--- src/rtl/ising_run_ctrl.sv ---
// Run controller for the Ising array: drives reset/settle/sample runs per job,
// scores each stable sample as a max-cut value and keeps the best normalized phase.
module ising_run_ctrl #(
   parameter int N              = 6,
   parameter int NUM_WEIGHTS    = 3,
   parameter int WEIGHT_W       = $clog2(NUM_WEIGHTS),
   parameter int NUM_PAIRS      = N*(N-1)/2,
   parameter int WB             = NUM_PAIRS*WEIGHT_W,
   parameter int CUT_W          = $clog2(NUM_PAIRS+1),
   parameter int SETTLE_W       = 16,
   parameter int RUNS_W         = 4,
   parameter int STABLE_CYCLES  = 8,
   parameter int SAMPLE_TIMEOUT = 128
) (
   input  logic                clk,
   input  logic                rst,
   input  logic                start,
   input  logic [WB-1:0]       weights_in,
   input  logic [SETTLE_W-1:0] settle_cycles,
   input  logic [RUNS_W-1:0]   num_runs,
   input  logic [N-1:0]        phase_in,
   output logic                array_rstn,
   output logic [WB-1:0]       array_weights,
   output logic                busy,
   output logic                done,
   output logic [N-1:0]        best_phase,
   output logic [CUT_W-1:0]    best_cut,
   output logic                best_valid,
   output logic [RUNS_W-1:0]   runs_done,
   output logic [RUNS_W-1:0]   unstable_runs
);

   localparam int SW = $clog2(STABLE_CYCLES+1);
   localparam int TW = $clog2(SAMPLE_TIMEOUT);
   localparam int PW = $clog2(NUM_PAIRS);
   localparam int IW = $clog2(N);

   typedef enum logic [2:0] {IDLE, ARST, SETTLE, SAMPLE, SCORE, UPDATE, DONE_S} state_t;

   state_t              state;
   logic [SETTLE_W-1:0] settle_q;
   logic [SETTLE_W-1:0] set_cnt;
   logic [RUNS_W-1:0]   runs_q;
   logic [RUNS_W:0]     arst_cnt;
   logic [RUNS_W:0]     arst_last;
   logic [N-1:0]        sample_q;
   logic [SW-1:0]       stab_cnt;
   logic [SW-1:0]       stab_next;
   logic [TW-1:0]       tmo_cnt;
   logic [N-1:0]        cur_phase;
   logic                run_ok;
   logic [PW-1:0]       pair_cnt;
   logic [IW-1:0]       pi;
   logic [IW-1:0]       pj;
   logic [CUT_W-1:0]    cut_acc;
   logic [WEIGHT_W-1:0] w_sel;
   logic                pair_hit;

   // Run r holds the array in reset for 4+r cycles so each run starts from a different phase.
   assign arst_last = {1'b0, runs_done} + (RUNS_W+1)'(3);

   always_comb begin
      stab_next = SW'(1);
      if (stab_cnt != '0 && phase_in == sample_q)
         stab_next = stab_cnt + SW'(1);
      w_sel    = array_weights[WEIGHT_W*int'(pair_cnt) +: WEIGHT_W];
      pair_hit = (w_sel == '0) && (cur_phase[pi] != cur_phase[pj]);
   end

   always_ff @(posedge clk or posedge rst) begin
      if (rst) begin
         state         <= IDLE;
         array_rstn    <= 1'b0;
         array_weights <= '0;
         busy          <= 1'b0;
         done          <= 1'b0;
         best_phase    <= '0;
         best_cut      <= '0;
         best_valid    <= 1'b0;
         runs_done     <= '0;
         unstable_runs <= '0;
         settle_q      <= '0;
         set_cnt       <= '0;
         runs_q        <= '0;
         arst_cnt      <= '0;
         sample_q      <= '0;
         stab_cnt      <= '0;
         tmo_cnt       <= '0;
         cur_phase     <= '0;
         run_ok        <= 1'b0;
         pair_cnt      <= '0;
         pi            <= '0;
         pj            <= '0;
         cut_acc       <= '0;
      end else begin
         done <= 1'b0;
         case (state)
            IDLE: begin
               array_rstn <= 1'b0;
               if (start) begin
                  array_weights <= weights_in;
                  settle_q      <= settle_cycles;
                  runs_q        <= (num_runs == '0) ? RUNS_W'(1) : num_runs;
                  best_phase    <= '0;
                  best_cut      <= '0;
                  best_valid    <= 1'b0;
                  runs_done     <= '0;
                  unstable_runs <= '0;
                  busy          <= 1'b1;
                  arst_cnt      <= '0;
                  state         <= ARST;
               end
            end
            ARST: begin
               if (arst_cnt == arst_last) begin
                  array_rstn <= 1'b1;
                  set_cnt    <= '0;
                  stab_cnt   <= '0;
                  tmo_cnt    <= '0;
                  state      <= (settle_q == '0) ? SAMPLE : SETTLE;
               end else begin
                  arst_cnt <= arst_cnt + 1'b1;
               end
            end
            SETTLE: begin
               if (set_cnt == settle_q - 1'b1) state <= SAMPLE;
               else                            set_cnt <= set_cnt + 1'b1;
            end
            SAMPLE: begin
               sample_q <= phase_in;
               stab_cnt <= stab_next;
               tmo_cnt  <= tmo_cnt + 1'b1;
               if (stab_next == SW'(STABLE_CYCLES)) begin
                  // Normalize so the local-field spin is always 1; the cut is symmetric.
                  cur_phase <= phase_in[N-1] ? phase_in : ~phase_in;
                  run_ok    <= 1'b1;
                  pair_cnt  <= '0;
                  pi        <= '0;
                  pj        <= IW'(1);
                  cut_acc   <= '0;
                  state     <= SCORE;
               end else if (tmo_cnt == TW'(SAMPLE_TIMEOUT-1)) begin
                  run_ok        <= 1'b0;
                  unstable_runs <= unstable_runs + 1'b1;
                  state         <= UPDATE;
               end
            end
            SCORE: begin
               cut_acc  <= cut_acc + CUT_W'(pair_hit);
               pair_cnt <= pair_cnt + 1'b1;
               if (pj == IW'(N-1)) begin
                  pi <= pi + 1'b1;
                  pj <= pi + IW'(2);
               end else begin
                  pj <= pj + 1'b1;
               end
               if (pair_cnt == PW'(NUM_PAIRS-1)) state <= UPDATE;
            end
            UPDATE: begin
               if (run_ok && (!best_valid || cut_acc > best_cut)) begin
                  best_phase <= cur_phase;
                  best_cut   <= cut_acc;
                  best_valid <= 1'b1;
               end
               runs_done  <= runs_done + 1'b1;
               array_rstn <= 1'b0;
               arst_cnt   <= '0;
               if (runs_done + 1'b1 == runs_q) begin
                  done  <= 1'b1;
                  busy  <= 1'b0;
                  state <= DONE_S;
               end else begin
                  state <= ARST;
               end
            end
            DONE_S: state <= IDLE;
            default: state <= IDLE;
         endcase
      end
   end

endmodule

--- config.mk ---
export PLATFORM = asap7
export DESIGN_NAME = ising_run_ctrl
export DESIGN_NICKNAME = d
export VERILOG_FILES = /design/src/rtl/ising_run_ctrl.sv
export SDC_FILE = /design/constraint.sdc
export NUM_CORES = 1
export LEC_CHECK = 0
export BUFFER_PORTS_ARGS = -buffer_cell BUFx2_ASAP7_75t_R
export CAP_MARGIN = 20
export CELL_PAD_IN_SITES_DETAIL_PLACEMENT = 0
export CELL_PAD_IN_SITES_GLOBAL_PLACEMENT = 1
export CORE_MARGIN = 1
export CORE_UTILIZATION = 32
export CORNER = BC
export CTS_BUF_LIST = BUFx8_ASAP7_75t_R
export DETAILED_ROUTE_END_ITERATION = 10
export GPL_TIMING_DRIVEN = 0
export PLACE_DENSITY_LB_ADDON = 0.1
export RECOVER_POWER = 100
export SLEW_MARGIN = 5
export SYNTH_ARGS = -nofsm -noshare
export SYNTH_HDL_FRONTEND = slang
export SYNTH_SLANG_ARGS = --single-unit
--- constraint.sdc ---
# times in ps, capacitances in fF
create_clock -name clk -period 790 [get_ports clk]
set_clock_uncertainty 10 [all_clocks]
set_input_delay 118.5 -clock clk [delete_from_list [all_inputs] [get_ports clk]]
set_output_delay 118.5 -clock clk [all_outputs]
set_load 5 [all_outputs]
==> results.tsv, run 1 <==
stage	metric	value	unit
status	outcome	complete, no violations	
synth	synth_top_cell_by_area	DFFASRHQNx1	
global_route	grt_usage	0.0745	
min_path	min_delay_worst_endpoint	busy	
synth	synth_top_flop_cell	DFFASRHQNx1	
critical_path	path_buf_inv	4	
global_route	grt_pass1_wl	4110	um
critical_path	critPathKind	primary input to async pin	
critical_path	r2r_slack	455	ps
cells_and_area	nets	1144	
synth	yosys_warnings	1	
floorplan	coreArea	359	sq um
critical_path	r2r_cells	8	
sta	whs	30.5	ps
clock_network	clk_pin_slew	12	ps
floorplan	rows	70	
global_route	grt.overflow.total	0	
synth	synthTopCellsByArea	DFFASRHQNx1 44%, OA21x2 6.7%, XNOR2x2 5.5%	
sta	setup-violations-final	0	
clock_network	numCtsBuffers	17	
synth	yosysTopAreaCellShare	0.438	
clock_network	cts_resized	0	
clock_network	worstSkewPairLatency	49	ps
synth	synth_area	116	sq um
power	ir_drop	1.29	mV
critical_path	critical-path-max-stage-delay	102	ps
global_route	m3_usage	0.136	
clock_network	cts-htree-levels	4	
sta	hold_violations	0	
clock_network	cts_hold_buf	0	
floorplan	die-area	443	sq um
critical_path	r2r_start	settle_q[0]	
detailed_routing	drcViolationCount	0	
sta	max_slew_margin	0.174	
power	p_total	0.000427	W
cells_and_area	fillers	1940	
placement	dp.cells	1206	
clock_network	postCtsSetupBuffers	0	
sta	worst_pin_slew	264	ps
global_route	globalRoutem2Util	0.185	
cells_and_area	finalNonFillerCells	1237	
sta	drv_slew	0	
detailed_routing	drtIter0Drc	196	
detailed_routing	ant_nets	0	
min_path	hold_class	flop to flop	
critical_path	crit_slowest_cell	INVx1	
global_route	use_m4	0.0255	
placement	port_buffers	109	
detailed_routing	routed_via_density	6.70	
floorplan	pin_count	111	
global_route	grt_pass1_vias	7729	
critical_path	end_kind	async pin	
detailed_routing	first_pass_iters	4	
power	p_per_area	3080	nW/um^2
placement	hpwl	1990	um
cells_and_area	area_growth	19.1	%
sta	rsz0062_at_grt	false	
synth	yosysUniqueCellTypes	38	
power	static-leakage-power	81.3	nW
critical_path	critPathArrivalTime	446	ps
sta	finalCritPeriodShare	0.493	
cells_and_area	diodes	0	
min_path	hp-start	busy	
critical_path	worstPathMaxFanout	48	
synth	syn_area_per_cell	0.141	sq um
min_path	whs_path_depth	1	
critical_path	critPathLaunchType	primary input	
clock_network	clockBufferDepth	2	
sta	clock.fmax	2570	MHz
clock_network	clock-sinks	134	
detailed_routing	wl_per_cell	2.15	um
clock_network	root_buffer	BUFx8	
floorplan	die_w	21.0	um
placement	place.gp.congestion	0.537	
sta	setup_tns	0	ps
synth	async_reset_ff_frac	1.00	
synth	synthCells	822	
critical_path	required	847	ps
critical_path	critPathTopFamily	buffers and inverters	
synth	seq_area_frac_synth	0.438	
floorplan	initial_utilization	0.323	
critical_path	crit_chain	BUFx2 > INVx1 > BUFx2 > BUFx2	
sta	finalCriticalPeriod	389	ps
detailed_routing	vias	8290	
global_route	grt.busiest_layer	M2	
critical_path	rr_endpoint	set_cnt[4]	
floorplan	die_y	21.0	um
cells_and_area	drive_gt1_frac	0.366	
clock_network	cts_tree	done	
detailed_routing	drt_wl_total	2650	um
global_route	grt_max_degree	49	
synth	ys_seq_elements	134	
critical_path	cp_common_cell	BUFx2	
flow_run	maxCapViolCount	0	
layout make-up:
class / instances / area (sq um) / share of cell area
buffer: 49 / 3.85 / 0.0278
clock buffer: 23 / 4.02 / 0.0291
clock inverter: 8 / 0.583 / 0.00422
inverter: 106 / 4.64 / 0.0335
multi-input combinational: 532 / 56.4 / 0.408
sequential: 134 / 50.8 / 0.367
tap: 140 / 4.08 / 0.0295
tie: 134 / 5.86 / 0.0424
timing repair buffer: 111 / 8.09 / 0.0585
report_power, final:
part / internal (W) / switching [W]
clock: 0.000135 / 0.000102
combinational: 0.00000770 / 0.0000156
sequential: 0.000166 / 0
total: 0.000309 / 0.000118
synthesized netlist by cell type (5+ instances only):
cell,number
AOI21x1,5
AO32x1,12
XNOR2x2,40
AO21x1,54
NAND2x1,50
OA211x2,12
BUFx2,40
AND4x1,9
XOR2x2,13
OR4x1,14
AND3x1,36
OAI21x1,20
OR5x1,9
OR2x2,10
NOR2x1,30
INVx1,106
AO221x2,10
AND2x2,39
OR3x1,57
AND4x2,6
BUFx6f,5
OA21x2,76
DFFASRHQNx1,134
cell families (layout without fill, tap and decap cells):
logic type                count (synthesis)  in the layout  share of synthesized area
other                                     1            134                   0.000377
buffers and inverters                   155            297                     0.0744
DFF                                     134            134                      0.438
AOI/OAI and AO/OA                       205            205                      0.192
and+or+nand+nor                         274            274                      0.223
xor gates and xnor gates                 53             53                     0.0732
worst max-delay path by stage:
stage,start,endpoint,cells past startpoint
after global routing,rst,array_weights[7],4
after CTS,settle_q[2],set_cnt[1],8
after floorplan,rst,array_rstn,1
final,rst,array_weights[7],4
after global placement,rst,array_weights[29],2
after detailed placement,phase_in[5],pj[1],8
cell usage in the layout (no fill, tap or decap), types with 13 or more instances in the layout:
cell type,n
INVx1,108
BUFx8,23
XOR2x2,13
AND2x2,39
AO21x1,54
TIEHIx1,134
BUFx2,153
OA21x2,76
DFFASRHQNx1,134
NOR2x1,31
NAND2x1,50
OR4x1,14
AND3x1,36
OR3x1,57
OAI21x1,20
XNOR2x2,40
metrics by stage:
step | util | area, sq um | setup WS [ps]
global route | 0.385 | 138 | 369
global placement | 0.373 | 134 | 295
finish | 0.385 | 138 | 401
CTS | 0.387 | 139 | 480
floorplan | - | 122 | 412
detailed placement | 0.375 | 135 | 439
state kept, by name, indices dropped and copies added, names as in the netlist, 4 cells and up:
name / flops
array_weights: 30
set_cnt: 16
settle_q: 16
tmo_cnt: 7
best_phase: 6
cur_phase: 6
sample_q: 6
arst_cnt: 5
best_cut: 4
cut_acc: 4
pair_cnt: 4
runs_done: 4
runs_q: 4
stab_cnt: 4
unstable_runs: 4
routing by layer:
layer | wire length, um | vias up | part of all wire
M1 | - | 3197 | -
M4 | 172 | 71 | 0.065
M5 | 66 | 0 | 0.025
M2 | 1220 | 4728 | 0.46
M3 | 1190 | 294 | 0.45
M7 | 0 | - | 0
M6 | 0 | 0 | 0
No activity file was read; power rests on OpenSTA's default activity.
==> run 2, diff against run 1 <==
==> constraint.sdc (replaced) <==
# times in ps, capacitances in fF
create_clock -name clk -period 390 [get_ports clk]
set_clock_uncertainty 10 [all_clocks]
set_input_delay 58.5 -clock clk [delete_from_list [all_inputs] [get_ports clk]]
set_output_delay 58.5 -clock clk [all_outputs]
set_load 5 [all_outputs]
==> results.tsv, run 2 (synthesized netlist as in run 1, its figures left out) <==
stage	metric	value	unit
cells_and_area	drive_gt1_frac	0.366	
detailed_routing	vias	8289	
cells_and_area	top_register	array_weights	
floorplan	die_y	21.0	um
placement	hpwl	1990	um
cells_and_area	area_growth	19.4	%
flow_run	maxCapViolCount	0	
floorplan	coreArea	359	sq um
critical_path	critPathArrivalTime	358	ps
sta	clock.fmax	2990	MHz
detailed_routing	wl_per_cell	2.15	um
floorplan	initial_utilization	0.323	
placement	place_area	135	sq um
sta	drv_slew	0	
cells_and_area	layout_common_cells	152 x BUFx2, 134 x DFFASRHQNx1, 134 x TIEHIx1	
critical_path	crit_slowest_cell	DFFASRHQNx1	
cells_and_area	final_util	0.386	
power	static-leakage-power	81.6	nW
cells_and_area	diodes	0	
detailed_routing	m3WireLength	1190	um
clock_network	cts_tree	done	
clock_network	numCtsBuffers	17	
placement	port_buffers	109	
detailed_routing	ant_nets	0	
detailed_routing	drtIter0Drc	196	
global_route	grt.overflow.total	0	
critical_path	path_buf_inv	1	
critical_path	end_kind	flop	
detailed_routing	drt-m2-wl	1220	um
sta	finalCriticalPeriod	335	ps
critical_path	worstPathMaxFanout	10	
placement	place.gp.congestion	0.537	
clock_network	cts_resized	0	
floorplan	die-area	443	sq um
critical_path	critical-path-max-stage-delay	57	ps
placement	dp.cells	1206	
sta	setup-violations-final	0	
critical_path	critPathTopFamily	simple AND/OR/NAND/NOR gates	
critical_path	critPathKind	flop to flop	
clock_network	worstSkewPairLatency	49	ps
floorplan	die_w	21.0	um
status	outcome	complete, no violations	
clock_network	postCtsSetupBuffers	0	
sta	rsz0062_at_grt	false	
global_route	grt_pass1_vias	7729	
cells_and_area	final_area	139	sq um
clock_network	clock-sinks	134	
critical_path	critPathLaunchType	flop	
sta	max_slew_margin	0.174	
detailed_routing	route.m4.wl	172	um
global_route	grt_usage	0.0745	
clock_network	clockBufferDepth	2	
cells_and_area	final_common_cell	BUFx2	
sta	worst_pin_slew	264	ps
critical_path	crit_chain	AND5x1 > AND4x2 > XNOR2x2 > OR5x1 > OA31x2 > NOR2x1 > BUFx2 > AO221x2	
min_path	hold_class	primary input to flop	
critical_path	required	413	ps
detailed_routing	first_pass_iters	4	
power	p_per_area	6240	nW/um^2
sta	finalCritPeriodShare	0.859	
detailed_routing	routed_via_density	6.70	
floorplan	rows	70	
cells_and_area	nets	1144	
global_route	grt_max_degree	49	
cells_and_area	largest_reg_flops	30	
detailed_routing	drt_wl_total	2650	um
cells_and_area	finalNonFillerCells	1237	
clock_network	clk_pin_slew	12	ps
global_route	grt_pass1_wl	4110	um
sta	hold_violations	0	
clock_network	root_buffer	BUFx8	
clock_network	cts_hold_buf	0	
power	ir_drop	2.61	mV
detailed_routing	drcViolationCount	0	
cells_and_area	reg_top3	array_weights (30), set_cnt (16), settle_q (16)	
clock_network	cts-htree-levels	4	
floorplan	pin_count	111	
==> run 2: cell types whose count changed in the layout (fill, tap and decap cells not counted) <==
cell     previous run  this run
BUFx2             153       152
BUFx16f             0         1
==> run 2: path summary, 6_finish.rpt <==
path	from	to	slack, ps	cells past startpoint
setup / recovery	settle_q[0]	set_cnt[4]	55	8
hold / removal	settle_cycles[11]	settle_q[11]	14	2
setup reg to reg	settle_q[0]	set_cnt[4]	55	8
hold reg to reg	busy	busy	31	1
max in group asynchronous	rst	array_weights[7]	101	4
min in group asynchronous	rst	settle_q[3]	69	2
==> run 2: layout make-up <==
type,instances,area [sq um]
clock buffers,23,4.02
fillers,1940,221
clock inverters,8,0.583
well taps,140,4.08
plain buffers,49,3.85
repair buffers,111,8.34
tie cells,134,5.86
inverters,106,4.64
flip-flops and latches,134,50.8
multi-input cells,532,56.4
==> run 2: metrics by stage <==
step	total power [W]	hold slack [ps]	TNS, ps	worst slack, ps
5_1_grt	0.000895	9.94	0	44.0
2_1_floorplan	0.000375	28.2	0	71.7
3_3_place_gp	0.000395	30.0	-3998	-44.6
4_1_cts	0.000875	9.55	0	79.6
6_report	0.000865	14.0	0	55.0
3_5_place_dp	0.000393	30.3	0	82.3
==> run 2: power breakdown <==
group	internal, W	switching [W]	total [W]	leakage [nW]
clock network	0.000274	0.000207	0.000481	3.89
logic	0.0000168	0.0000317	0.0000485	62.9
registers	0.000336	0	0.000336	14.7
==> run 2: layer usage <==
| metal | share of wire | global-route usage | up-vias |
|---|---|---|---|
| M6 | 0 | 0 | 0 |
| M1 | - | - | 3197 |
| M4 | 0.065 | 0.0255 | 71 |
| M2 | 0.46 | 0.185 | 4727 |
| M5 | 0.025 | 0.0211 | 0 |
| M3 | 0.45 | 0.136 | 294 |
| M7 | 0 | 0 | - |
==> run 2: worst register-to-register path: cells and delay by family (launching register included) <==
kind	cells	stage delay, ps
AO/OA/AOI/OAI	2	56
XOR/XNOR	1	25
AND/OR/NAND/NOR	4	145
flip-flops	1	57
buffers and inverters	1	28
==> run 3, diff against run 2 <==
--- a/config.mk
+++ b/config.mk
@@ -5,6 +5,7 @@
 export SDC_FILE = /design/constraint.sdc
 export NUM_CORES = 1
 export LEC_CHECK = 0
+export ABC_AREA = 1
 export BUFFER_PORTS_ARGS = -buffer_cell BUFx2_ASAP7_75t_R
 export CAP_MARGIN = 20
 export CELL_PAD_IN_SITES_DETAIL_PLACEMENT = 0
==> results.tsv, run 3 <==
stage	metric	value	unit
detailed_routing	routed_via_density	6.30	
clock_network	clock-sinks	134	
synth	yosysTopAreaCellShare	0.409	
synth	synth_top_flop_cell	DFFASRHQNx1	
sta	setup-violations-final	0	
synth	synthCells	914	
synth	synth_area	124	sq um
clock_network	cts_tree	done	
synth	synth_top_cell_by_area	DFFASRHQNx1	
detailed_routing	drtIter0Drc	109	
critical_path	crit_end	set_cnt[7]	
sta	worst_pin_slew	213	ps
detailed_routing	drcViolationCount	0	
sta	finalCritPeriodShare	0.848	
clock_network	worstSkewPairLatency	49	ps
synth	synth_commonest_cells	141 x INVx1, 134 x DFFASRHQNx1, 97 x NAND2x1	
cells_and_area	diodes	0	
placement	dp.cells	1301	
floorplan	die_w	21.7	um
floorplan	rows	72	
global_route	grt_max_degree	53	
critical_path	required	413	ps
detailed_routing	wl_per_cell	2.05	um
cells_and_area	largest_reg_flops	30	
min_path	hold_class	primary input to flop	
cells_and_area	drive_gt1_frac	0.251	
clock_network	cts-htree-levels	4	
synth	seq_area_frac_synth	0.409	
sta	clock.fmax	3020	MHz
cells_and_area	final_common_cell	INVx1	
clock_network	postCtsSetupBuffers	0	
global_route	grt_pass1_vias	7958	
floorplan	pin_count	111	
sta	hold_violations	0	
critical_path	r2r_cells	12	
synth	yosys_warnings	1	
sta	whs	11.7	ps
critical_path	worstPathMaxFanout	10	
detailed_routing	ant_nets	0	
critical_path	r2r_slack	59	ps
clock_network	numCtsBuffers	17	
detailed_routing	drt_wl_total	2730	um
synth	ys_seq_elements	134	
synth	syn_area_per_cell	0.136	sq um
placement	place.gp.congestion	0.544	
detailed_routing	m3WireLength	1310	um
clock_network	cts_hold_buf	0	
synth	yosysUniqueCellTypes	35	
critical_path	critPathLaunchType	flop	
sta	worst_slack	59.2	ps
placement	port_buffers	108	
sta	drv_slew	0	
critical_path	r2r_start	settle_q[1]	
critical_path	end_kind	flop	
detailed_routing	vias	8403	
critical_path	rr_endpoint	set_cnt[7]	
clock_network	root_buffer	BUFx8	
power	ir_drop	2.46	mV
floorplan	coreArea	382	sq um
flow_run	maxCapViolCount	0	
cells_and_area	reg_top3	array_weights (30), set_cnt (16), settle_q (16)	
critical_path	crit_path_start	settle_q[1]	
cells_and_area	area_growth	17.7	%
global_route	grt.overflow.total	0	
critical_path	critPathArrivalTime	354	ps
detailed_routing	first_pass_iters	4	
floorplan	die_y	21.7	um
cells_and_area	finalNonFillerCells	1333	
floorplan	die-area	471	sq um
global_route	grt_pass1_wl	4270	um
detailed_routing	route.m4.wl	137	um
power	p_per_area	5590	nW/um^2
synth	async_reset_ff_frac	1.00	
clock_network	cts_resized	0	
cells_and_area	layout_common_cells	145 x INVx1, 142 x BUFx2, 134 x DFFASRHQNx1, 134 x TIEHIx1, 99 x NAND2x1	
cells_and_area	nets	1235	
detailed_routing	drt-m2-wl	1190	um
clock_network	clockBufferDepth	2	
placement	pre_cts_slack	75.6	ps
sta	rsz0062_at_grt	false	
synth	synthTopCellsByArea	DFFASRHQNx1 41%, NAND2x1 6.8%, XOR2x2 6.5%	
global_route	grt_usage	0.0718	
clock_network	clk_pin_slew	14	ps
sta	finalCriticalPeriod	331	ps
placement	hpwl	2130	um
critical_path	critPathKind	flop to flop	
cells_and_area	top_register	array_weights	
sta	max_slew_margin	0.335	
synth	yosysMostFrequentCell	INVx1	
status	outcome	complete, no violations	
power	static-leakage-power	82.6	nW
floorplan	initial_utilization	0.325	
[run 3: cell types whose count changed after synthesis, sizes merged, moves of 34 or more]
cell,change
XOR2,+43
OAI21,+34
INV,+40
OR3,-57
NAND2,+54
OA21,-47
NOR2,+56
[run 3: through the flow]
| step | area (sq um) | utilization | setup TNS, ps | power [W] |
|---|---|---|---|---|
| finish | 146 | 0.382 | 0 | 0.000816 |
| global route | 146 | 0.382 | 0 | 0.000848 |
| CTS | 147 | 0.385 | 0 | 0.000830 |
| detailed placement | 143 | 0.374 | 0 | 0.000376 |
| global placement | 142 | 0.372 | -3625 | 0.000376 |
| floorplan | 130 | - | 0 | 0.000357 |
[run 3: cells by family (layout without fill, tap and decap cells)]
group	Yosys count	count (layout)	synth area share
compound gates	214	214	0.181
xor+xnor	71	71	0.0925
buf+inv	182	324	0.0755
flops	134	134	0.409
other cells	1	134	0.000352
simple gates	312	312	0.242
[run 3: routing by layer]
layer,GRT usage,vias to the layer above,part of all wire
M6,0,0,0
M2,0.168,4738,0.44
M5,0.0208,0,0.031
M4,0.0227,93,0.050
M1,-,3303,-
M7,0,-,0
M3,0.140,269,0.48
[run 3: power breakdown]
group | internal [W] | switching (W)
registers | 0.000317 | 0
clock network | 0.000219 | 0.000232
logic | 0.0000160 | 0.0000329
total | 0.000551 | 0.000265
[run 3: area by class of cell]
type | instances | area, sq um
fill | 2020 | 236
multi-input combinational | 597 | 63.7
sequential | 134 | 50.8
timing repair buffer | 110 | 8.02
inverter | 146 | 6.40
tie | 134 | 5.86
tap | 144 | 4.20
clock buffer | 17 | 2.97
buffer | 36 | 2.86
clock inverter | 15 | 1.27
[run 3: how the worst min path moves through the flow]
stage / endpoint / slack, ps / cells past startpoint / from
after floorplan: runs_done[3] / 26 / 1 / runs_done[3]
after global placement: runs_done[3] / 28 / 1 / runs_done[3]
after detailed placement: runs_done[3] / 28 / 1 / runs_done[3]
after CTS: settle_q[1] / 8 / 2 / settle_cycles[1]
after global routing: settle_q[9] / 8 / 2 / settle_cycles[9]
final: settle_q[3] / 12 / 2 / settle_cycles[3]
[run 3: worst max-delay path, cell delays in order, from the launching register on]
cell,delay [ps]
DFFASRHQNx1,55
NAND2x1,28
NOR2x1,33
NAND2x2,22
NOR2x2,17
XOR2x2,28
OAI21x1,9
NOR2x1,10
NAND2x1,8
OAI21x1,26
NAND2x1,26
BUFx6f,24
OAI21x1,10
